Note: the PDK is modified. The flow below ran on ASAP7 with modified .lib files, in which the cells' delays, pin capacitances and power were randomly rescaled. The results are therefore not those of the original ASAP7. The other PDK files (.lef, .gds, wire RC) are unchanged.

$ cat src/rtl/i2c_seq_pkg.sv
// Shared definitions for the I2C bit sequencer: command encodings, FSM
// state encodings and the smallest usable quarter-period divider.
package i2c_seq_pkg;

  typedef enum logic [1:0] {
    CMD_START = 2'b00,
    CMD_STOP  = 2'b01,
    CMD_WRITE = 2'b10,
    CMD_READ  = 2'b11
  } cmd_e;

  typedef enum logic [2:0] {
    IDLE,
    PH0,
    PH1,
    PH2,
    PH3
  } state_e;

  localparam int unsigned DIV_MIN = 2;

endpackage

$ cat src/rtl/i2c_quarter_tick.sv
// Quarter-period timebase for the I2C bit sequencer.
// Counts 0..i_div-1 and pulses o_tick on the last count. The count freezes
// while i_hold is high (slave clock stretching) and resumes from where it
// stopped.
// Ports:
//   i_sys_clk, i_rst_n  clock, async active-low reset
//   i_clr               force the count to 0 (idle / disabled)
//   i_hold              freeze the count, suppress the tick
//   i_div               quarter-period length in clocks (>= 2)
//   o_tick              high in the last cycle of a quarter period
module i2c_quarter_tick (
  input  logic        i_sys_clk,
  input  logic        i_rst_n,
  input  logic        i_clr,
  input  logic        i_hold,
  input  logic [15:0] i_div,
  output logic        o_tick
);

  logic [15:0] cnt_q, cnt_d;
  logic        at_end;

  always_comb begin
    at_end = (cnt_q == i_div - 16'd1);
    cnt_d  = cnt_q;
    if (i_clr) begin
      cnt_d = '0;
    end else if (!i_hold) begin
      cnt_d = at_end ? '0 : cnt_q + 16'd1;
    end
    o_tick = !i_clr && !i_hold && at_end;
  end

  always_ff @(posedge i_sys_clk or negedge i_rst_n) begin
    if (!i_rst_n) cnt_q <= '0;
    else          cnt_q <= cnt_d;
  end

endmodule

$ cat src/rtl/i2c_bit_sequencer.sv
// I2C bit sequencer: drives SCL/SDA open-drain enables for one bit-level
// command (START, STOP, WRITE bit, READ bit) in four quarter-period phases,
// honours slave clock stretching, detects arbitration loss and tracks bus
// ownership.
// Optional feature macro: I2C_SCL_TIMEOUT_EN adds a stretch timeout
// (TIMEOUT_CYCLES clocks); without it o_timeout is tied low.
// Ports:
//   i_sys_clk, i_rst_n            clock, async active-low reset
//   i_enable                      low aborts and releases both lines
//   i_cmd_valid/o_cmd_ready       command handshake
//   i_cmd, i_cmd_bit              command and WRITE data bit
//   i_quarter_div                 clocks per quarter period, latched on accept
//   o_rsp_valid, o_rsp_bit        completion pulse and sampled SDA
//   o_arb_lost, o_timeout         sticky error flags
//   o_busy                        bus owned (between START and STOP)
//   i_scl_in, i_sda_in            synchronised pad levels
//   o_scl_oe, o_sda_oe            1 = pull line low
module i2c_bit_sequencer
  import i2c_seq_pkg::*;
#(
  parameter logic [15:0] DIV_DEFAULT = 16'd25
`ifdef I2C_SCL_TIMEOUT_EN
  , parameter int unsigned TIMEOUT_CYCLES = 250000
`endif
) (
  input  logic        i_sys_clk,
  input  logic        i_rst_n,
  input  logic        i_enable,
  input  logic        i_cmd_valid,
  output logic        o_cmd_ready,
  input  logic [1:0]  i_cmd,
  input  logic        i_cmd_bit,
  input  logic [15:0] i_quarter_div,
  output logic        o_rsp_valid,
  output logic        o_rsp_bit,
  output logic        o_arb_lost,
  output logic        o_timeout,
  output logic        o_busy,
  input  logic        i_scl_in,
  input  logic        i_sda_in,
  output logic        o_scl_oe,
  output logic        o_sda_oe
);

  state_e      state_q, state_d;
  cmd_e        cmd_q, cmd_d;
  logic        bit_q, bit_d;
  logic [15:0] div_q, div_d;
  logic        samp_q, samp_d;
  logic        rsp_valid_q, rsp_valid_d;
  logic        rsp_bit_q, rsp_bit_d;
  logic        arb_q, arb_d;
  logic        busy_q, busy_d;
  logic        to_q, to_d;
  logic        tick, hold, accept, timeout_evt;

  // Drive table, derived from state so IDLE always releases both lines.
  always_comb begin
    o_scl_oe = 1'b0;
    o_sda_oe = 1'b0;
    if (state_q != IDLE) begin
      unique case (cmd_q)
        CMD_START: begin
          o_scl_oe = (state_q == PH3);
          o_sda_oe = (state_q == PH2) || (state_q == PH3);
        end
        CMD_STOP: begin
          o_scl_oe = (state_q == PH0);
          o_sda_oe = (state_q != PH3);
        end
        CMD_WRITE: begin
          o_scl_oe = (state_q == PH0) || (state_q == PH3);
          o_sda_oe = !bit_q;
        end
        default: begin
          o_scl_oe = (state_q == PH0) || (state_q == PH3);
          o_sda_oe = 1'b0;
        end
      endcase
    end
  end

  // A released SCL still held low by the bus means a slave is stretching.
  assign hold = (state_q != IDLE) && !o_scl_oe && !i_scl_in;

  i2c_quarter_tick u_tick (
    .i_sys_clk (i_sys_clk),
    .i_rst_n   (i_rst_n),
    .i_clr     ((state_q == IDLE) || !i_enable),
    .i_hold    (hold),
    .i_div     (div_q),
    .o_tick    (tick)
  );

`ifdef I2C_SCL_TIMEOUT_EN
  logic [31:0] to_cnt_q, to_cnt_d;

  always_comb begin
    to_cnt_d    = (i_enable && hold) ? to_cnt_q + 32'd1 : '0;
    timeout_evt = i_enable && hold && (to_cnt_q == 32'(TIMEOUT_CYCLES - 1));
  end

  always_ff @(posedge i_sys_clk or negedge i_rst_n) begin
    if (!i_rst_n) to_cnt_q <= '0;
    else          to_cnt_q <= to_cnt_d;
  end

  assign o_timeout = to_q;
`else
  assign timeout_evt = 1'b0;
  assign o_timeout   = 1'b0;
`endif

  assign o_cmd_ready = (state_q == IDLE) && i_enable && !arb_q && !o_timeout;
  assign accept      = i_cmd_valid && o_cmd_ready;

  always_comb begin
    state_d     = state_q;
    cmd_d       = cmd_q;
    bit_d       = bit_q;
    div_d       = div_q;
    samp_d      = samp_q;
    rsp_valid_d = 1'b0;
    rsp_bit_d   = rsp_bit_q;
    arb_d       = arb_q;
    busy_d      = busy_q;
    to_d        = to_q;

    if (!i_enable) begin
      state_d = IDLE;
      busy_d  = 1'b0;
      arb_d   = 1'b0;
      to_d    = 1'b0;
    end else begin
      unique case (state_q)
        IDLE: begin
          if (accept) begin
            cmd_d   = cmd_e'(i_cmd);
            bit_d   = i_cmd_bit;
            div_d   = (i_quarter_div < 16'(DIV_MIN)) ? DIV_DEFAULT : i_quarter_div;
            state_d = PH0;
          end
        end
        PH0: if (tick) state_d = PH1;
        PH1: if (tick) state_d = PH2;
        PH2: begin
          if (tick) begin
            samp_d = i_sda_in;
            // We released SDA for a 1 but someone else holds it low.
            if (cmd_q == CMD_WRITE && bit_q && !i_sda_in) begin
              arb_d       = 1'b1;
              busy_d      = 1'b0;
              state_d     = IDLE;
              rsp_valid_d = 1'b1;
              rsp_bit_d   = 1'b0;
            end else begin
              state_d = PH3;
            end
          end
        end
        PH3: begin
          if (tick) begin
            state_d     = IDLE;
            rsp_valid_d = 1'b1;
            rsp_bit_d   = samp_q;
            if (cmd_q == CMD_START) busy_d = 1'b1;
            if (cmd_q == CMD_STOP)  busy_d = 1'b0;
          end
        end
        default: state_d = IDLE;
      endcase

      if (timeout_evt) begin
        to_d        = 1'b1;
        busy_d      = 1'b0;
        state_d     = IDLE;
        rsp_valid_d = 1'b1;
        rsp_bit_d   = 1'b0;
      end
    end
  end

  always_ff @(posedge i_sys_clk or negedge i_rst_n) begin
    if (!i_rst_n) begin
      state_q     <= IDLE;
      cmd_q       <= CMD_START;
      bit_q       <= 1'b0;
      div_q       <= '0;
      samp_q      <= 1'b0;
      rsp_valid_q <= 1'b0;
      rsp_bit_q   <= 1'b0;
      arb_q       <= 1'b0;
      busy_q      <= 1'b0;
      to_q        <= 1'b0;
    end else begin
      state_q     <= state_d;
      cmd_q       <= cmd_d;
      bit_q       <= bit_d;
      div_q       <= div_d;
      samp_q      <= samp_d;
      rsp_valid_q <= rsp_valid_d;
      rsp_bit_q   <= rsp_bit_d;
      arb_q       <= arb_d;
      busy_q      <= busy_d;
      to_q        <= to_d;
    end
  end

  assign o_rsp_valid = rsp_valid_q;
  assign o_rsp_bit   = rsp_bit_q;
  assign o_arb_lost  = arb_q;
  assign o_busy      = busy_q;

endmodule
$ cat config.mk
export PLATFORM = asap7
export DESIGN_NAME = i2c_bit_sequencer
export DESIGN_NICKNAME = d
export VERILOG_FILES = /design/src/rtl/i2c_seq_pkg.sv /design/src/rtl/i2c_quarter_tick.sv /design/src/rtl/i2c_bit_sequencer.sv
export SDC_FILE = /design/constraint.sdc
export NUM_CORES = 1
export LEC_CHECK = 0
export BUFFER_PORTS_ARGS = -buffer_cell BUFx2_ASAP7_75t_R
export CAP_MARGIN = 15
export CORE_ASPECT_RATIO = 1.75
export CORE_UTILIZATION = 60
export CORNER = TC
export DETAILED_ROUTE_END_ITERATION = 7
export PLACE_DENSITY = 0.85
export SLEW_MARGIN = 20
export SYNTH_ARGS = -nofsm -noshare
export SYNTH_HDL_FRONTEND = slang
export SYNTH_SLANG_ARGS = --single-unit
export TC_NLDM_LIB_FILES = /design/modified/asap7sc7p5t_AO_RVT_TT_nldm_211120.lib /design/modified/asap7sc7p5t_INVBUF_RVT_TT_nldm_220122.lib /design/modified/asap7sc7p5t_OA_RVT_TT_nldm_211120.lib /design/modified/asap7sc7p5t_SIMPLE_RVT_TT_nldm_211120.lib /design/modified/asap7sc7p5t_SEQ_RVT_TT_nldm_220123.lib
$ cat constraint.sdc
# times in ps, capacitances in fF
create_clock -name i_sys_clk -period 500 [get_ports i_sys_clk]
set_clock_uncertainty 5 [all_clocks]
set_input_delay 100 -clock i_sys_clk [delete_from_list [all_inputs] [get_ports i_sys_clk]]
set_output_delay 100 -clock i_sys_clk [all_outputs]
set_load 2 [all_outputs]
$ cat asap7_excerpts/config.mk
# Some lines of asap7/config.mk
# A value set with ?= is a default, which the design's own settings replace.
export DONT_USE_CELLS          = *x1p*_ASAP7* *xp*_ASAP7*
export DONT_USE_CELLS          += SDF* ICG*
export MIN_ROUTING_LAYER       ?= M2
export MIN_CLK_ROUTING_LAYER   ?= M4
export MAX_ROUTING_LAYER       ?= M7
$ cat asap7_excerpts/tech.lef
# Some lines of asap7/lef/asap7_tech_1x_201209.lef
LAYER M1
  TYPE ROUTING ;
  DIRECTION VERTICAL ;
  PITCH 0.036 ;
  WIDTH 0.018 ;
END M1
LAYER M2
  TYPE ROUTING ;
  DIRECTION HORIZONTAL ;
  WIDTH 0.018 ;
  PITCH 0.045 0.036 ;
END M2
LAYER M3
  TYPE ROUTING ;
  DIRECTION VERTICAL ;
  PITCH 0.036 ;
  WIDTH 0.018 ;
END M3
LAYER M4
  TYPE ROUTING ;
  DIRECTION HORIZONTAL ;
  PITCH 0.048 ;
  WIDTH 0.024 ;
END M4
LAYER M5
  TYPE ROUTING ;
  DIRECTION VERTICAL ;
  PITCH 0.048 ;
  WIDTH 0.024 ;
END M5
LAYER M6
  TYPE ROUTING ;
  DIRECTION HORIZONTAL ;
  PITCH 0.064 ;
  WIDTH 0.032 ;
END M6
LAYER M7
  TYPE ROUTING ;
  DIRECTION VERTICAL ;
  PITCH 0.064 ;
  WIDTH 0.032 ;
  TYPE ROUTING ;
  DIRECTION VERTICAL ;
END M7
# Some lines of asap7/lef/asap7sc7p5t_28_R_1x_220121a.lef
SITE asap7sc7p5t
  CLASS CORE ;
  SIZE 0.054 BY 0.270 ;
END asap7sc7p5t
$ cat asap7_excerpts/setRC.tcl
# Some lines of asap7/setRC.tcl
# kohm/um and fF/um, for estimates until the routed wires are extracted.
set_layer_rc -layer M2 -resistance 4.62311E-02 -capacitance 1.84542E-01
set_layer_rc -layer M3 -resistance 3.63251E-02 -capacitance 1.53955E-01
set_layer_rc -layer M4 -resistance 2.03083E-02 -capacitance 1.89434E-01
set_layer_rc -layer M5 -resistance 1.93005E-02 -capacitance 1.71593E-01
set_layer_rc -layer M6 -resistance 1.18619E-02 -capacitance 1.76146E-01
set_layer_rc -layer M7 -resistance 1.25311E-02 -capacitance 1.47030E-01
set_wire_rc -signal -resistance 3.23151E-02 -capacitance 1.73323E-01
set_wire_rc -clock -resistance 5.13971E-02 -capacitance 1.44549E-01
$ cat asap7_excerpts/modified/cells.lib
/* modified .lib: these are not the original PDK's values */
/* An excerpt, not the whole library; the values are the modified ones that the flow read. Cells:
   for some kinds of gate, the type with the most instances after synthesis (run 1). It also covers
   part of the worst setup path after synthesis (run 1). Delay tables are given for some arcs of
   that path, cut to the rows and columns near its slews and loads. The other tables are samples,
   cut to their first index points. Units and nominal conditions, the same in each file, are given
   once. Everything else is left out. */
/* /design/modified/asap7sc7p5t_AO_RVT_TT_nldm_211120.lib (modified) */
library (asap7sc7p5t_AO_RVT_TT_nldm_211120) {
  delay_model : table_lookup;
  capacitive_load_unit (1,ff);
  leakage_power_unit : "1pW";
  time_unit : "1ps";
  voltage_unit : "1V";
  input_threshold_pct_fall : 50;
  input_threshold_pct_rise : 50;
  nom_voltage : 0.7;
  output_threshold_pct_fall : 50;
  output_threshold_pct_rise : 50;
  slew_lower_threshold_pct_fall : 10;
  slew_lower_threshold_pct_rise : 10;
  slew_upper_threshold_pct_fall : 90;
  slew_upper_threshold_pct_rise : 90;
  lu_table_template (delay_template_7x7_x1) {
    variable_1 : input_net_transition;
    variable_2 : total_output_net_capacitance;
  }
  cell (AO21x1_ASAP7_75t_R) {
    area : 0.08748;
    leakage_power () {
      value : 127.4;
    }
    pin (Y) {
      direction : output;
      function : "(A1 * A2) + (B)";
      timing () {
        related_pin : "A1";
        timing_sense : positive_unate;
        timing_type : combinational;
        cell_rise (delay_template_7x7_x1) {
          index_1 ("5, 10, 20");
          index_2 ("0.72, 1.44");
          values ( \
            "16.6602, 19.9302", \
            "17.7672, 21.0356", \
            "19.8007, 23.0725" \
          );
        }
      }
    }
    pin (A1) {
      direction : input;
      capacitance : 0.66167;
    }
    pin (A2) {
      direction : input;
      capacitance : 0.678324;
    }
    pin (B) {
      direction : input;
      capacitance : 0.679177;
    }
  }
}
/* /design/modified/asap7sc7p5t_INVBUF_RVT_TT_nldm_220122.lib (modified) */
library (asap7sc7p5t_INVBUF_RVT_TT_nldm_211120) {
  lu_table_template (delay_template_7x7_x1) {
    variable_1 : input_net_transition;
    variable_2 : total_output_net_capacitance;
  }
  cell (BUFx2_ASAP7_75t_R) {
    area : 0.0729;
    leakage_power () {
      value : 271.488;
    }
    pin (Y) {
      direction : output;
      function : "A";
    }
    pin (A) {
      direction : input;
      capacitance : 0.673192;
    }
  }
  cell (BUFx6f_ASAP7_75t_R) {
    area : 0.1458;
    pin (Y) {
      direction : output;
      function : "A";
      timing () {
        related_pin : "A";
        timing_sense : positive_unate;
        timing_type : combinational;
        cell_fall (delay_template_7x7_x1) {
          index_1 ("5, 10, 20, 40");
          index_2 ("5.76, 11.52");
          values ( \
            "16.2939, 19.6777", \
            "17.9426, 21.3332", \
            "21.131, 24.522", \
            "26.6421, 30.1509" \
          );
        }
      }
    }
    pin (A) {
      direction : input;
      capacitance : 1.51562;
    }
  }
  cell (INVx1_ASAP7_75t_R) {
    area : 0.04374;
    leakage_power () {
      value : 70.0876;
    }
    pin (Y) {
      direction : output;
      function : "!A";
      timing () {
        related_pin : "A";
        timing_sense : negative_unate;
        timing_type : combinational;
        cell_rise (delay_template_7x7_x1) {
          index_1 ("5, 10");
          index_2 ("0.72, 1.44, 2.88");
          values ( \
            "5.59479, 7.97141, 12.6162", \
            "7.04648, 9.40888, 14.0234" \
          );
        }
      }
    }
    pin (A) {
      direction : input;
      capacitance : 0.762511;
    }
  }
}
/* /design/modified/asap7sc7p5t_OA_RVT_TT_nldm_211120.lib (modified) */
library (asap7sc7p5t_OA_RVT_TT_nldm_211120) {
  lu_table_template (delay_template_7x7_x1) {
    variable_1 : input_net_transition;
    variable_2 : total_output_net_capacitance;
  }
  power_lut_template (power_template_7x7_x1) {
    variable_1 : input_transition_time;
    variable_2 : total_output_net_capacitance;
  }
  cell (OA211x2_ASAP7_75t_R) {
    area : 0.11664;
    leakage_power () {
      value : 174.291;
    }
    pin (Y) {
      direction : output;
      function : "(A1 * B * C) + (A2 * B * C)";
      timing () {
        related_pin : "A2";
        timing_sense : positive_unate;
        timing_type : combinational;
        cell_rise (delay_template_7x7_x1) {
          index_1 ("10, 20, 40, 80");
          index_2 ("1.44, 2.88");
          values ( \
            "23.9798, 27.6624", \
            "26.6916, 30.402", \
            "31.6913, 35.3519", \
            "38.6023, 42.3836" \
          );
        }
      }
      internal_power () {
        related_pin : "C";
        when : "(!A1 * A2 * B)";
        rise_power (power_template_7x7_x1) {
          index_1 ("5, 10");
          index_2 ("1.44, 2.88");
          values ( \
            "0.282799, 0.292088", \
            "0.279837, 0.289335" \
          );
        }
      }
    }
    pin (A1) {
      direction : input;
      capacitance : 0.624758;
    }
    pin (A2) {
      direction : input;
      capacitance : 0.661642;
    }
    pin (B) {
      direction : input;
      capacitance : 0.504079;
    }
    pin (C) {
      direction : input;
      capacitance : 0.517701;
    }
  }
}
/* /design/modified/asap7sc7p5t_SIMPLE_RVT_TT_nldm_211120.lib (modified) */
library (asap7sc7p5t_SIMPLE_RVT_TT_nldm_211120) {
  lu_table_template (delay_template_7x7_x1) {
    variable_1 : input_net_transition;
    variable_2 : total_output_net_capacitance;
  }
  power_lut_template (power_template_7x7_x1) {
    variable_1 : input_transition_time;
    variable_2 : total_output_net_capacitance;
  }
  cell (AND3x1_ASAP7_75t_R) {
    area : 0.08748;
    leakage_power () {
      value : 216.634;
    }
    pin (Y) {
      direction : output;
      function : "(A * B * C)";
    }
    pin (A) {
      direction : input;
      capacitance : 0.513087;
    }
    pin (B) {
      direction : input;
      capacitance : 0.481123;
    }
    pin (C) {
      direction : input;
      capacitance : 0.480492;
    }
  }
  cell (AND3x2_ASAP7_75t_R) {
    area : 0.10206;
    pin (Y) {
      direction : output;
      function : "(A * B * C)";
      timing () {
        related_pin : "B";
        timing_sense : positive_unate;
        timing_type : combinational;
        cell_fall (delay_template_7x7_x1) {
          index_1 ("40, 80");
          index_2 ("1.44, 2.88, 5.76");
          values ( \
            "39.6864, 43.8936, 51.1141", \
            "51.22, 55.7486, 63.2355" \
          );
        }
      }
    }
    pin (A) {
      direction : input;
      capacitance : 0.513698;
    }
    pin (B) {
      direction : input;
      capacitance : 0.4792;
    }
    pin (C) {
      direction : input;
      capacitance : 0.508179;
    }
  }
  cell (NAND2x1_ASAP7_75t_R) {
    area : 0.08748;
    leakage_power () {
      value : 140.503;
    }
    pin (Y) {
      direction : output;
      function : "(!A) + (!B)";
      timing () {
        related_pin : "A";
        timing_sense : negative_unate;
        timing_type : combinational;
        cell_rise (delay_template_7x7_x1) {
          index_1 ("5, 10, 20");
          index_2 ("0.72, 1.44");
          values ( \
            "10.9997, 14.1418", \
            "12.818, 16.0632", \
            "16.6957, 19.8798" \
          );
        }
      }
    }
    pin (A) {
      direction : input;
      capacitance : 1.00999;
    }
    pin (B) {
      direction : input;
      capacitance : 1.01014;
    }
  }
  cell (NOR2x1_ASAP7_75t_R) {
    area : 0.08748;
    leakage_power () {
      value : 134.583;
    }
    pin (Y) {
      direction : output;
      function : "(!A * !B)";
      internal_power () {
        related_pin : "B";
        rise_power (power_template_7x7_x1) {
          index_1 ("5, 10, 20");
          index_2 ("0.72, 1.44, 2.88");
          values ( \
            "0.321594, 0.327897, 0.332426", \
            "0.311398, 0.321096, 0.323787", \
            "0.304398, 0.309565, 0.315307" \
          );
        }
      }
    }
    pin (A) {
      direction : input;
      capacitance : 1.02139;
    }
    pin (B) {
      direction : input;
      capacitance : 1.03752;
    }
  }
  cell (NOR3x2_ASAP7_75t_R) {
    area : 0.2916;
    pin (Y) {
      direction : output;
      function : "(!A * !B * !C)";
      timing () {
        related_pin : "C";
        timing_sense : negative_unate;
        timing_type : combinational;
        cell_rise (delay_template_7x7_x1) {
          index_1 ("10, 20, 40");
          index_2 ("5.76, 11.52");
          values ( \
            "20.399, 30.8039", \
            "22.6018, 33.0237", \
            "26.2355, 36.8846" \
          );
        }
      }
    }
    pin (A) {
      direction : input;
      capacitance : 2.71611;
    }
    pin (B) {
      direction : input;
      capacitance : 2.65622;
    }
    pin (C) {
      direction : input;
      capacitance : 2.45033;
    }
  }
  cell (OR3x1_ASAP7_75t_R) {
    area : 0.08748;
    leakage_power () {
      value : 169.913;
    }
    pin (Y) {
      direction : output;
      function : "(A) + (B) + (C)";
    }
    pin (A) {
      direction : input;
      capacitance : 0.561934;
    }
    pin (B) {
      direction : input;
      capacitance : 0.525409;
    }
    pin (C) {
      direction : input;
      capacitance : 0.525681;
    }
  }
  cell (OR4x1_ASAP7_75t_R) {
    area : 0.10206;
    pin (Y) {
      direction : output;
      function : "(A) + (B) + (C) + (D)";
      timing () {
        related_pin : "A";
        timing_sense : positive_unate;
        timing_type : combinational;
        cell_fall (delay_template_7x7_x1) {
          index_1 ("10, 20");
          index_2 ("2.88, 5.76");
          values ( \
            "58.3533, 73.2491", \
            "61.4759, 76.388" \
          );
        }
      }
    }
    pin (A) {
      direction : input;
      capacitance : 0.566366;
    }
    pin (B) {
      direction : input;
      capacitance : 0.524262;
    }
    pin (C) {
      direction : input;
      capacitance : 0.520388;
    }
    pin (D) {
      direction : input;
      capacitance : 0.53887;
    }
  }
  cell (TIEHIx1_ASAP7_75t_R) {
    area : 0.04374;
    leakage_power () {
      value : 1.12235;
    }
    pin (H) {
      direction : output;
      function : "1";
    }
  }
  cell (XNOR2x2_ASAP7_75t_R) {
    area : 0.16038;
    leakage_power () {
      value : 383.19;
    }
    pin (Y) {
      direction : output;
      function : "(A * B) + (!A * !B)";
      timing () {
        related_pin : "A";
        timing_sense : positive_unate;
        timing_type : combinational;
        when : "B";
        cell_rise (delay_template_7x7_x1) {
          index_1 ("5, 10, 20");
          index_2 ("1.44, 2.88");
          values ( \
            "18.9925, 22.1977", \
            "19.9939, 23.1987", \
            "21.9437, 25.1379" \
          );
        }
      }
    }
    pin (A) {
      direction : input;
      capacitance : 1.02129;
    }
    pin (B) {
      direction : input;
      capacitance : 0.987365;
    }
  }
}
/* /design/modified/asap7sc7p5t_SEQ_RVT_TT_nldm_220123.lib (modified) */
library (asap7sc7p5t_SEQ_RVT_TT_nldm_220123) {
  lu_table_template (delay_template_7x7) {
    variable_1 : input_net_transition;
    variable_2 : total_output_net_capacitance;
  }
  power_lut_template (passive_power_template_7x1) {
    variable_1 : input_transition_time;
  }
  cell (DFFASRHQNx1_ASAP7_75t_R) {
    area : 0.37908;
    leakage_power () {
      value : 369.35;
    }
    pin (QN) {
      direction : output;
      function : "IQN";
      timing () {
        related_pin : "CLK";
        timing_sense : non_unate;
        timing_type : rising_edge;
        cell_fall (delay_template_7x7) {
          index_1 ("5, 10");
          index_2 ("1.44, 2.88, 5.76, 11.52");
          values ( \
            "72.6663, 84.0201, 100.807, 127.825", \
            "74.8224, 86.1818, 102.968, 129.993" \
          );
        }
      }
    }
    pin (CLK) {
      direction : input;
      capacitance : 0.393464;
      internal_power () {
        when : "(!D * !RESETN * !SETN * !QN)";
        rise_power (passive_power_template_7x1) {
          index_1 ("5, 10");
          values ( \
            "0.38183, 0.377674" \
          );
        }
      }
    }
    pin (D) {
      direction : input;
      capacitance : 0.477427;
    }
    pin (RESETN) {
      direction : input;
      capacitance : 0.628821;
    }
    pin (SETN) {
      direction : input;
      capacitance : 0.917532;
    }
    ff (IQN,IQNN) {
      clear : "!SETN";
      clocked_on : "CLK";
      next_state : "!D";
      preset : "!RESETN";
    }
  }
}
Results with the modified .lib:
Yosys cells after proc, flatten, opt, wreduce, memory -nomap -nowiden --
Index checks and enable logic that the tools add are counted.
Word-level totals: register bits 43, input bits 25, output and inout port bits 8, logic and storage cells 100
Operators by class: add/subtract/negate cells 2, magnitude comparators 1, equality and inequality tests 23, mux-type cells 34, reductions and logical operators 30
Operators with widths (count):
- 16-bit 2-to-1 mux | 4
- 3-bit 2-to-1 mux | 7
- 3-bit inequality test, second input constant | 6
- 1-bit 2-to-1 mux | 17
- 16-bit by 1-bit adder with 16-bit output, second input constant | 1
- 16-bit equality test | 1
- 16-bit by 2-bit < comparator with 1-bit output, second input constant | 1
- 16-bit by 1-bit subtractor with 16-bit output, second input constant | 1
- 3-bit case mux with 5 select lines | 1
- 5-bit AND reduction | 3
- 2-bit by 1-bit inequality test with 1-bit output, second input constant | 5
- 1-bit logical AND | 9
- 3-bit AND reduction | 3
- 1-bit logical NOT | 8
- 1-bit case mux with 2 select lines | 4
- 3-bit by 2-bit equality test with 1-bit output, second input constant | 2
- 2-bit inequality test, second input constant | 2
- 4-bit by 2-bit inequality test with 1-bit output, second input constant | 1
- 3-bit by 1-bit equality test with 1-bit output, second input constant | 1
- 3-bit equality test, second input constant | 1
- 3-bit logical NOT | 1
- 1-bit logical OR | 3
- 3-bit by 1-bit inequality test with 1-bit output, second input constant | 1
- 3-bit by 2-bit inequality test with 1-bit output, second input constant | 1
- other kinds (6) | 6

Logic depth before layout (Yosys ltp) --
Gate-level depths: netlist (run 1).
depth in word-level cells 13, mapped depth 9, mapped depth without buffers 7

Hierarchy --
Synthesis (run 1) repeated with hierarchy kept, for this count alone.
Second synthesis, totals: cell total of the unflattened synthesis 321, area, all modules 42.909 um2
Modules (own cells, without submodules):
- i2c_quarter_tick | instances 1, cells each 171, area an instance 21.476 um2, sequential area each 6.065 um2
- i2c_bit_sequencer | instances 1, cells each 150, area an instance 21.433 um2, sequential area each 10.235 um2

Least setup slack after synthesis (run 1) --
No wires, ideal clock.
kind flip-flop to flip-flop, start point reg div_q[1], end point reg busy_q, in the netlist o_busy, setup time 23.6 ps, data arrival time 425.7 ps, data required time 471.4 ps, path slack 45.8 ps, cell stages (with the launch flop) 9, path buffers 1, period minus slack after synthesis 454.2 ps, path through DFFASRHQNx1 -> AND3x2 -> BUFx6f -> OR4x1 -> OA211x2 -> OR4x1 -> NOR3x2 -> AND5x1 -> OA211x2
Between the ends: word-level cells in the longest chain between the ends 5, elaborated cells between the ends (all ways) 6, classes of those cells add/sub (1); eq/ne (3); reduce/logical (2)
Ends and longest elaborated chain:
- from (decl) | RTL line i2c_bit_sequencer.sv:48 | logic [15:0] div_q, div_d;
- from (signal assigned) | RTL line i2c_bit_sequencer.sv:199 | div_q <= div_d;
- 16-bit by 1-bit subtractor with 16-bit output * | RTL line i2c_quarter_tick.sv:24 | at_end = (cnt_q == i_div - 16'd1);
- 16-bit equality test * | RTL line i2c_quarter_tick.sv:24
- 1-bit logical AND * | RTL line i2c_quarter_tick.sv:31 | o_tick = !i_clr && !i_hold && at_end;
- 3-bit inequality test (no source line)
- 5-bit AND reduction (no source line) *
- to (signal assigned) | RTL line i2c_bit_sequencer.sv:204 | busy_q <= busy_d;
- to (decl) | RTL line i2c_bit_sequencer.sv:53 | logic busy_q, busy_d;
Every way passes the cells marked *; elsewhere a longest branch is shown, timed or not. A chain may end at the register's enable or synchronous reset.

Worst setup path after layout (run 1) --
start point reg div_q[2], end point reg busy_q, in the netlist o_busy
Same word-level chain as after synthesis.

Use of the excerpt's cells after synthesis (run 1) --
Cells by type:
- DFFASRHQNx1 | count 43, total area 16.300 um2
- INVx1 | count 27, total area 1.181 um2
- NOR2x1 | count 22, total area 1.925 um2
- AO21x1 | count 21, total area 1.837 um2
- NAND2x1 | count 18, total area 1.575 um2
- OA211x2 | count 17, total area 1.983 um2
- OR3x1 | count 14, total area 1.225 um2
- AND3x1 | count 11, total area 0.962 um2
- XNOR2x2 | count 10, total area 1.604 um2
- OR4x1 | count 10, total area 1.021 um2
- BUFx2 | count 9, total area 0.656 um2
- BUFx6f | count 4, total area 0.583 um2
- NOR3x2 | count 1, total area 0.292 um2
- AND3x2 | count 1, total area 0.102 um2
- TIEHIx1 | count 1, total area 0.044 um2
- other types (25) | count 91, total area 11.766 um2
- all cells | count 300, total area 43.055 um2

Worst setup path after synthesis (run 1), arc by arc --
No wires, ideal clock.
Launch: kind flip-flop to flip-flop, launch clock arrival 0.0 ps
Arc by arc:
- DFFASRHQNx1 | timing arc CLK->QN, transitions rise->fall, slew at the input 0.0 ps, fanout 7, output load 5.33 fF, arc delay 96.1 ps, output arrival 96.1 ps
- AND3x2 | timing arc B->Y, transitions fall->fall, slew at the input 67.2 ps, fanout 1, output load 1.52 fF, arc delay 47.7 ps, output arrival 143.9 ps
- BUFx6f | timing arc A->Y, transitions fall->fall, slew at the input 15.5 ps, fanout 8, output load 6.28 fF, arc delay 20.0 ps, output arrival 163.9 ps
- OR4x1 | timing arc C->Y, transitions fall->fall, slew at the input 10.7 ps, fanout 1, output load 0.51 fF, arc delay 48.5 ps, output arrival 212.4 ps
- OA211x2 | timing arc C->Y, transitions fall->fall, slew at the input 18.2 ps, fanout 1, output load 0.56 fF, arc delay 34.7 ps, output arrival 247.1 ps
- OR4x1 | timing arc A->Y, transitions fall->fall, slew at the input 11.2 ps, fanout 2, output load 2.98 fF, arc delay 59.2 ps, output arrival 306.4 ps
- NOR3x2 | timing arc C->Y, transitions fall->rise, slew at the input 39.6 ps, fanout 10, output load 9.36 fF, arc delay 32.8 ps, output arrival 339.2 ps
- AND5x1 | timing arc A->Y, transitions rise->rise, slew at the input 46.3 ps, fanout 1, output load 0.66 fF, arc delay 61.5 ps, output arrival 400.7 ps
- OA211x2 | timing arc A2->Y, transitions rise->rise, slew at the input 23.1 ps, fanout 1, output load 0.48 fF, arc delay 25.0 ps, output arrival 425.7 ps
End of the path: data arrival time 425.7 ps, data required time 471.4 ps, path slack 45.8 ps

Results with the modified .lib:
==> flow_summary.yaml, run 1 <==
run_status:
  status: "finished, final reports clean"
global_route:
  grt_max_degree: 44
  globalRouteTotalUtil: 0.0979
  grt_pass1_vias: 3019
  top_usage_layer: "M3"
  m4_usage: 0.0177
  grtUsagem2: 0.168
  grt_pass1_wl_mm: 1.37
  m3_usage: 0.241
  grt-ovfl-total: 0
sta:
  max-slew-margin-rel: 0.534
  maxSlewViolCount: 0
  max_freq_mhz: 2120
  setup_violations: 0
  rsz0062_at_grt: "false"
  hold_viol: 0
  fin_crit_sh: 0.941
  tns_ps: 0
  tightestPinTransition_ps: 149
  min_period_ps: 471
die:
  core_area_um2: 70.5
  die_area_um2: 111
  die-height_um: 13.2
  ios: 33
  start_util: 0.610
  dieWidth_um: 8.40
  rows: 41
critical_path:
  worstPathRequired_ps: 526
  reg2reg_from: "div_q[2]"
  critPathLaunchType: "register"
  cp.arrival_ps: 497
  criticalPathCategory: "register to register"
  critical_path_peak_fanout: 10
  endpoint_kind: "register"
  crit_start: "div_q[2]"
synth:
  synth_cell_types: 40
  synth-seq-cells: 43
  synth_area_um2: 43.1
  ys_async_sr_fraction: 1.00
  synth_seq_area_share: 0.379
  synthCells: 300
  avgSynthCellArea_um2: 0.144
  yosysWarnings: 1
  ys.flop_type: "DFFASRHQNx1"
clock_tree:
  clk_path_buf_depth: 2
  cts_resized: 0
  cts_inserted_buffers: 5
  hold_buffers: 0
  cts-root-buf: "BUFx4"
  clk_latency_ps: 51
  cts_sinks: 43
  ctsHtreeMaxLevel: 2
  clk_pin_slew_worst_paths_ps: 20
  cts_setup_buffers: 0
  cts_tree: "done"
power:
  powerDensity_nw_per_um2: 11100
  vdd_drop_max_uv: 3850
  leakage_nw: 49.0
run:
  maxCapViolCount: 0
cells_and_area:
  final_cell_mix: "DFFASRHQNx1 (43), TIEHIx1 (43), BUFx2 (31), INVx1 (27), NOR2x1 (22)"
  diodes: 0
  drive_above_1_share: 0.328
  areaGrowthSynthToFinish_pct: 15.5
  fillers: 398
  num-nets-final: 400
  fin_area_um2: 49.7
route:
  dr.pass1.iters: 4
  num_vias: 3076
  routed_wl_um: 845
  drc: 0
  via_per_inst: 6.73
  final_antenna_net_count: 0
  routedWlPerCell_um: 1.85
  drtIter0Drc: 84
worst_hold_path:
  hp-class: "input pin to async pin"
place:
  dp_hpwl_um: 672
  postPlaceCellArea_um2: 49.0
  numPortBuffers: 31
  place.gp.congestion: 0.559
[power by group]
group          internal (W)  total (W)  switching [W]
Clock             0.0000323  0.0000609      0.0000285
Sequential         0.000168   0.000208      0.0000406
Combinational      0.000155   0.000283       0.000128
Total              0.000355   0.000552       0.000197
[worst max-delay path: stages, from the launching register on]
cell and delay [ps]:
DFFASRHQNx1 99, AND3x2 63, OR4x1 59, OA211x2 36
OR4x1 62, NOR3x2 36, AND5x1 65, OA211x2 26
[registers in the layout, summed over array words and instances, names as in the netlist]
name          count
bit_q             1
cmd_q             2
div_q            16
o_arb_lost        1
o_busy            1
o_rsp_bit         1
o_rsp_valid       1
samp_q            1
state_q           3
u_tick.cnt_q     16
[path summary, 6_finish.rpt]
path	to	cells after the start	slack (ps)
worst min register to register	o_rsp_bit	1	65
worst min-delay path	bit_q	1	54
worst max-delay path	o_busy	7	29
min in group i_sys_clk	bit_q	2	57
worst max register to register	o_busy	7	29
max in group asynchronous	u_tick.cnt_q[7]	1	398
[cell usage after synthesis, drive strengths merged (8+ instances only)]
cell type  instances  area share
AND5              10       0.039
OR4               10       0.024
OR5                8       0.022
NOR2              22       0.045
DFFASRHQN         43        0.38
INV               27       0.027
OR3               15       0.031
AO21              22       0.045
XOR2               9       0.034
BUF               15       0.033
OA211             17       0.046
NAND2             18       0.037
AND3              12       0.025
OA21              11       0.026
AND4               8       0.020
XNOR2             10       0.037
[kinds of logic (layout without fill, tap and decap cells)]
kind of cell	after synthesis	count (layout)	share of synthesized area
AO/OA/AOI/OAI	79	79	0.215
XOR/XNOR	19	19	0.0708
buffers and inverters	42	75	0.0603
flip-flops	43	43	0.379
other	2	44	0.00203
AND/OR/NAND/NOR	115	115	0.273
[final cells by class]
cell class | instances | area [um2] | area share
Timing Repair Buffer | 41 | 3.13 | 0.0630
Tie cell | 44 | 1.92 | 0.0387
Sequential cell | 43 | 16.3 | 0.328
Multi-Input combinational cell | 213 | 24.1 | 0.484
Clock buffer | 7 | 0.714 | 0.0144
Tap cell | 82 | 2.39 | 0.0481
Inverter | 27 | 1.18 | 0.0238
[metrics by stage]
| stage | total power (W) | hold slack [ps] | utilization | cells | setup WS, ps |
|---|---|---|---|---|---|
| floorplan | 0.000454 | 63.3 | - | 342 | 45.8 |
| global placement | 0.000488 | 65.6 | 0.695 | 450 | 40.9 |
| detailed placement | 0.000492 | 65.8 | 0.695 | 450 | 37.4 |
| CTS | 0.000551 | 56.4 | 0.705 | 457 | 31.9 |
| global route | 0.000568 | 54.9 | 0.705 | 457 | 21.2 |
| finish | 0.000552 | 53.7 | 0.705 | 457 | 29.3 |
[routing by layer]
layer  share of wire  wire [um]
M2              0.29        242
M3              0.61        512
M4             0.060         51
M5             0.045         38
M6                 0          0
M7                 0          0
No activity file was read; power rests on OpenSTA's default activity.
==> inputs of run 2 (changes only) <==
Settings changed: SYNTH_HIERARCHICAL set to 1, SYNTH_MINIMUM_KEEP_SIZE set to 0.
Results with the modified .lib:
==> flow_summary.yaml, run 2 <==
run_status:
  status: "finished, violations left"
  violations: "setup timing"
synth:
  yosysWarnings: 33
  synth_common_cells: "INVx1 (50), DFFASRHQNx1 (43), AO21x1 (32)"
  synth_area_um2: 42.9
  synthCells: 321
  yosysTopAreaCellShare: 0.380
  ys.flop_type: "DFFASRHQNx1"
  synth_cell_types: 39
  ys_async_sr_fraction: 1.00
  synth_area_leader_cell: "DFFASRHQNx1"
  synth-seq-cells: 43
  avgSynthCellArea_um2: 0.134
  synth_area_leaders: "DFFASRHQNx1 (38%), AO21x1 (6.5%), NOR2x1 (6.1%), XNOR2x2 (6.0%), INVx1 (5.1%)"
  synth_seq_area_share: 0.380
  synthMostInstantiatedCell: "INVx1"
critical_path:
  cp_slowest_cell: "DFFASRHQNx1"
  crit_top_cell: "BUFx3"
  cpLargestDelayFamily: "simple AND/OR/NAND/NOR gates"
  slowest_delay_ps: 72
  criticalPathCategory: "register to register"
  endpoint_kind: "register"
  critPathLaunchType: "register"
  path_buf_inv: 3
  critical_path_depth: 12
  path_cells: "INVx1 > OR5x1 > BUFx3 > OR4x2 > BUFx3 > OA21x2 > OR4x1 > NOR3x1 > AND2x4 > AO21x1 > XNOR2x2 > AND3x1"
  critical_path_peak_fanout: 8
  worstPathRequired_ps: 525
  reg2regPathDepth: 12
  cp.arrival_ps: 552
worst_hold_path:
  hp-class: "input pin to async pin"
power:
  leakage_nw: 63.1
  powerDensity_nw_per_um2: 5860
  vdd_drop_max_uv: 1890
sta:
  min_period_ps: 527
  fin_crit_sh: 1.05
  maxSlewViolCount: 0
  hold_viol: 0
  rsz0062_at_grt: "true"
  max_freq_mhz: 1900
  setup_slack_ps: -27.1
  max-slew-margin-rel: 0.540
  setup_violations: 11
  tightestPinTransition_ps: 147
route:
  drt-m2-wl_um: 239
  highest_layer: "M5"
  drc: 0
  routed_wl_um: 789
  wl_m3_um: 460
  num_vias: 3189
  drtIter0Drc: 65
  route.m4.wl_um: 63
  routedWlPerCell_um: 1.54
  final_antenna_net_count: 0
  via_per_inst: 6.22
  dr.pass1.iters: 3
place:
  dp_hpwl_um: 624
  numPortBuffers: 31
  dp_cells: 500
  dp_slack_ps: -36.6
  place.gp.congestion: 0.539
  postPlaceCellArea_um2: 51.3
cells_and_area:
  fin_area_um2: 52.8
  stdcell_count: 513
  diodes: 0
  num-nets-final: 455
  final_cell_mix: "INVx1 (50), BUFx3 (44), DFFASRHQNx1 (43), TIEHIx1 (43), AO21x1 (32)"
  drive_above_1_share: 0.343
  largest_registers: "div_q: 16 flops, u_tick/cnt_q: 16 flops, state_q: 3 flops"
  fin_util: 0.754
  areaGrowthSynthToFinish_pct: 22.9
  regArea_um2: 16.3
  fillers: 352
  multi_input_area_um2: 22.7
  final_common_cell: "INVx1"
die:
  core_area_um2: 69.9
  rows: 41
  dieWidth_um: 8.39
  start_util: 0.614
  die_area_um2: 111
  ios: 33
  die-height_um: 13.2
clock_tree:
  cts_resized: 0
  clk_latency_ps: 52
  clk_pin_slew_worst_paths_ps: 22
  cts-root-buf: "BUFx4"
  ctsHtreeMaxLevel: 2
  cts_tree: "done"
  cts_sinks: 43
  cts_inserted_buffers: 5
  clk_path_buf_depth: 2
global_route:
  grt_max_degree: 44
  grt_pass1_wl_mm: 1.31
  globalRouteTotalUtil: 0.0924
  grt_pass1_vias: 3099
  grt-ovfl-total: 0
run:
  maxCapViolCount: 0
==> run 2: metrics by stage <==
step,power [W],TNS (ps),hold WS [ps]
after detailed placement,0.000231,-213,66.2
after CTS,0.000309,-131,54.7
final,0.000309,-156,53.0
after global placement,0.000229,-111,65.9
after floorplan,0.000201,-224,63.4
after global routing,0.000317,-293,52.4
==> run 2: final timing paths <==
kind / startpoint / end / slack [ps]
worst min-delay path: i_rst_n / div_q[12] / 53
min in group i_sys_clk: i_cmd_bit / bit_q / 55
max in group asynchronous: i_rst_n / u_tick/cnt_q[2] / 400
worst max-delay path: div_q[0] / state_q[0] / -27
worst min register to register: o_rsp_bit / o_rsp_bit / 66
worst max register to register: div_q[0] / state_q[0] / -27
==> run 2: where the power goes <==
part	switching (W)	leakage, nW	internal (W)
sequential	0.00000615	8.74	0.000116
combinational	0.0000450	51.8	0.0000628
clock	0.0000329	2.51	0.0000468
==> run 2: area by class of cell <==
type                            instances  area share
Multi-Input combinational cell        210       0.430
Clock inverter                          1     0.00138
Clock buffer                            7      0.0174
Tie cell                               44      0.0365
Sequential cell                        43       0.309
Tap cell                               82      0.0453
Inverter                               50      0.0415
Timing Repair Buffer                   76       0.119
==> run 2: kinds of logic (layout without fill, tap and decap cells) <==
| group | count (synthesis) | in the layout | synth area share |
|---|---|---|---|
| AO/OA/AOI/OAI | 73 | 73 | 0.185 |
| flip-flops | 43 | 43 | 0.380 |
| XOR/XNOR | 22 | 22 | 0.0822 |
| buffers and inverters | 65 | 134 | 0.0907 |
| AND/OR/NAND/NOR | 115 | 115 | 0.259 |
| other | 3 | 44 | 0.00306 |
==> run 2: per-layer routing <==
metal	vias to the layer above	track usage
M2	1724	0.170
M5	0	0.0306
M7	-	0
M4	32	0.0258
M1	1266	-
M6	0	0
M3	167	0.219
==> run 2: timing repair <==
action | in CTS | in global routing
pin swaps | 12 | 10
cloned | 0 | 0
setup endpoints to repair | 19 | 19
hold buffers | 0 | 0
setup buffers | 5 | 0
==> inputs of run 3 (changes only) <==
Settings changed: CORE_ASPECT_RATIO 1.75 to 1.2.
Results with the modified .lib:
==> flow_summary.yaml, run 3 (synthesis gave the netlist of run 2 again) <==
run_status:
  status: "finished, violations left"
  violations: "setup timing"
die:
  die-height_um: 11.3
  core_area_um2: 70.4
  start_util: 0.610
  rows: 34
  die_area_um2: 109
  dieWidth_um: 9.72
  ios: 33
global_route:
  grt_pass1_vias: 3000
  grtUsagem2: 0.180
  globalRouteTotalUtil: 0.0883
  grt-ovfl-total: 0
  top_usage_layer: "M3"
  grt_pass1_wl_mm: 1.27
  m4_usage: 0.0266
  grt_max_degree: 44
  m3_usage: 0.198
clock_tree:
  cts_sinks: 43
  clk_latency_ps: 50
  clk_path_buf_depth: 2
  cts_tree: "done"
  cts-root-buf: "BUFx2"
  ctsHtreeMaxLevel: 2
  clk_pin_slew_worst_paths_ps: 29
  hold_buffers: 0
  cts_inserted_buffers: 5
power:
  sw_frac_of_total: 0.290
  p_int_w: 0.000193
  vdd_drop_max_uv: 1710
  leakage_nw: 59.8
  power.switching_w: 0.0000786
  powerDensity_nw_per_um2: 5280
  combPwrFrac: 0.387
  power_frac_clock: 0.164
  seqPwrFrac: 0.449
sta:
  min_period_ps: 518
  max_freq_mhz: 1930
  setup_slack_ps: -17.7
  tightestPinTransition_ps: 154
  hold_viol: 0
  rsz0062_at_grt: "true"
  hold_ws_ps: 54.2
  fin_crit_sh: 1.04
  setup_violations: 12
  maxSlewViolCount: 0
  max-slew-margin-rel: 0.518
place:
  dp_cells: 484
  postPlaceCellArea_um2: 50.7
  place.gp.congestion: 0.553
  dp_slack_ps: -28.6
  numPortBuffers: 31
  dp_hpwl_um: 607
critical_path:
  worstPathRequired_ps: 526
  endpoint_kind: "register"
  critical_path_peak_fanout: 7
  criticalPathCategory: "register to register"
  cp.arrival_ps: 544
  critPathLaunchType: "register"
cells_and_area:
  stdcell_count: 493
  fin_area_um2: 51.4
  drive_above_1_share: 0.334
  final_common_cell: "INVx1"
  num-nets-final: 451
  largest_registers: "div_q: 16 flops, u_tick/cnt_q: 16 flops, state_q: 3 flops"
  diodes: 0
  final_cell_mix: "INVx1 (50), DFFASRHQNx1 (43), TIEHIx1 (43), BUFx3 (41), BUFx2 (37)"
  areaGrowthSynthToFinish_pct: 19.7
route:
  dr.pass1.iters: 4
  drtIter0Drc: 65
  drc: 0
  final_antenna_net_count: 0
  num_vias: 3137
  via_per_inst: 6.36
  routedWlPerCell_um: 1.55
  routed_wl_um: 762
worst_hold_path:
  hp-class: "input pin to async pin"
run:
  maxCapViolCount: 0
==> run 3: repair_timing <==
action	CTS	global route
endpoints found under the hold margin	0	0
cloned	0	0
gates resized for setup	0	0
setup buffers	2	1
endpoints found under the setup margin	15	20
pin swaps	9	6
==> run 3: power groups by stage <==
| stage | clock [W] | combinational (W) | sequential (W) |
|---|---|---|---|
| final | 0.0000445 | 0.000105 | 0.000122 |
| after global routing | 0.0000468 | 0.000109 | 0.000122 |
| after CTS | 0.0000444 | 0.000105 | 0.000122 |
| after detailed placement | 0 | 0.000104 | 0.000125 |
| after global placement | 0 | 0.000103 | 0.000125 |
| after floorplan | 0 | 0.0000761 | 0.000125 |
==> run 3: metal layers <==
| layer | up-vias | wire length, um |
|---|---|---|
| M1 | 1256 | - |
| M2 | 1664 | 265 |
| M3 | 194 | 408 |
| M4 | 23 | 71 |
| M5 | 0 | 17 |
| M6 | 0 | 0 |
| M7 | - | 0 |
==> run 3: area by class of cell <==
class / instances / area (um2)
multi-input combinational: 210 / 22.7
fill: 368 / 19.0
sequential: 43 / 16.3
timing repair buffer: 72 / 5.85
inverter: 50 / 2.19
tap: 68 / 1.98
tie: 44 / 1.92
clock buffer: 6 / 0.437
==> run 3: stage by stage <==
stage	power [W]	setup TNS [ps]	util
floorplan	0.000201	-224	-
global placement	0.000228	-107	0.720
detailed placement	0.000230	-204	0.720
CTS	0.000271	-136	0.729
global route	0.000278	-267	0.730
finish	0.000271	-110	0.730
==> run 3: path summary, 6_finish.rpt <==
kind                           start         endpoint  slack, ps  cells after the start
min in group i_sys_clk      i_cmd[0]         cmd_q[0]         55                      2
hold / removal               i_rst_n  u_tick/cnt_q[3]         54                      1
setup reg to reg            div_q[4]       state_q[1]        -18                     12
hold reg to reg            o_rsp_bit        o_rsp_bit         66                      1
setup / recovery            div_q[4]       state_q[1]        -18                     12
max in group asynchronous    i_rst_n         div_q[1]        395                      1
==> run 3: critical path: stages, from the launching register on <==
cell and delay, ps:
DFFASRHQNx1 75, INVx1 12, OR5x1 64, BUFx3 24, OR4x2 68, OA21x2 26
OA31x2 22, OR4x1 59, NOR3x1 19, AND2x4 39, BUFx3 24, AND3x1 36
OA211x2 25
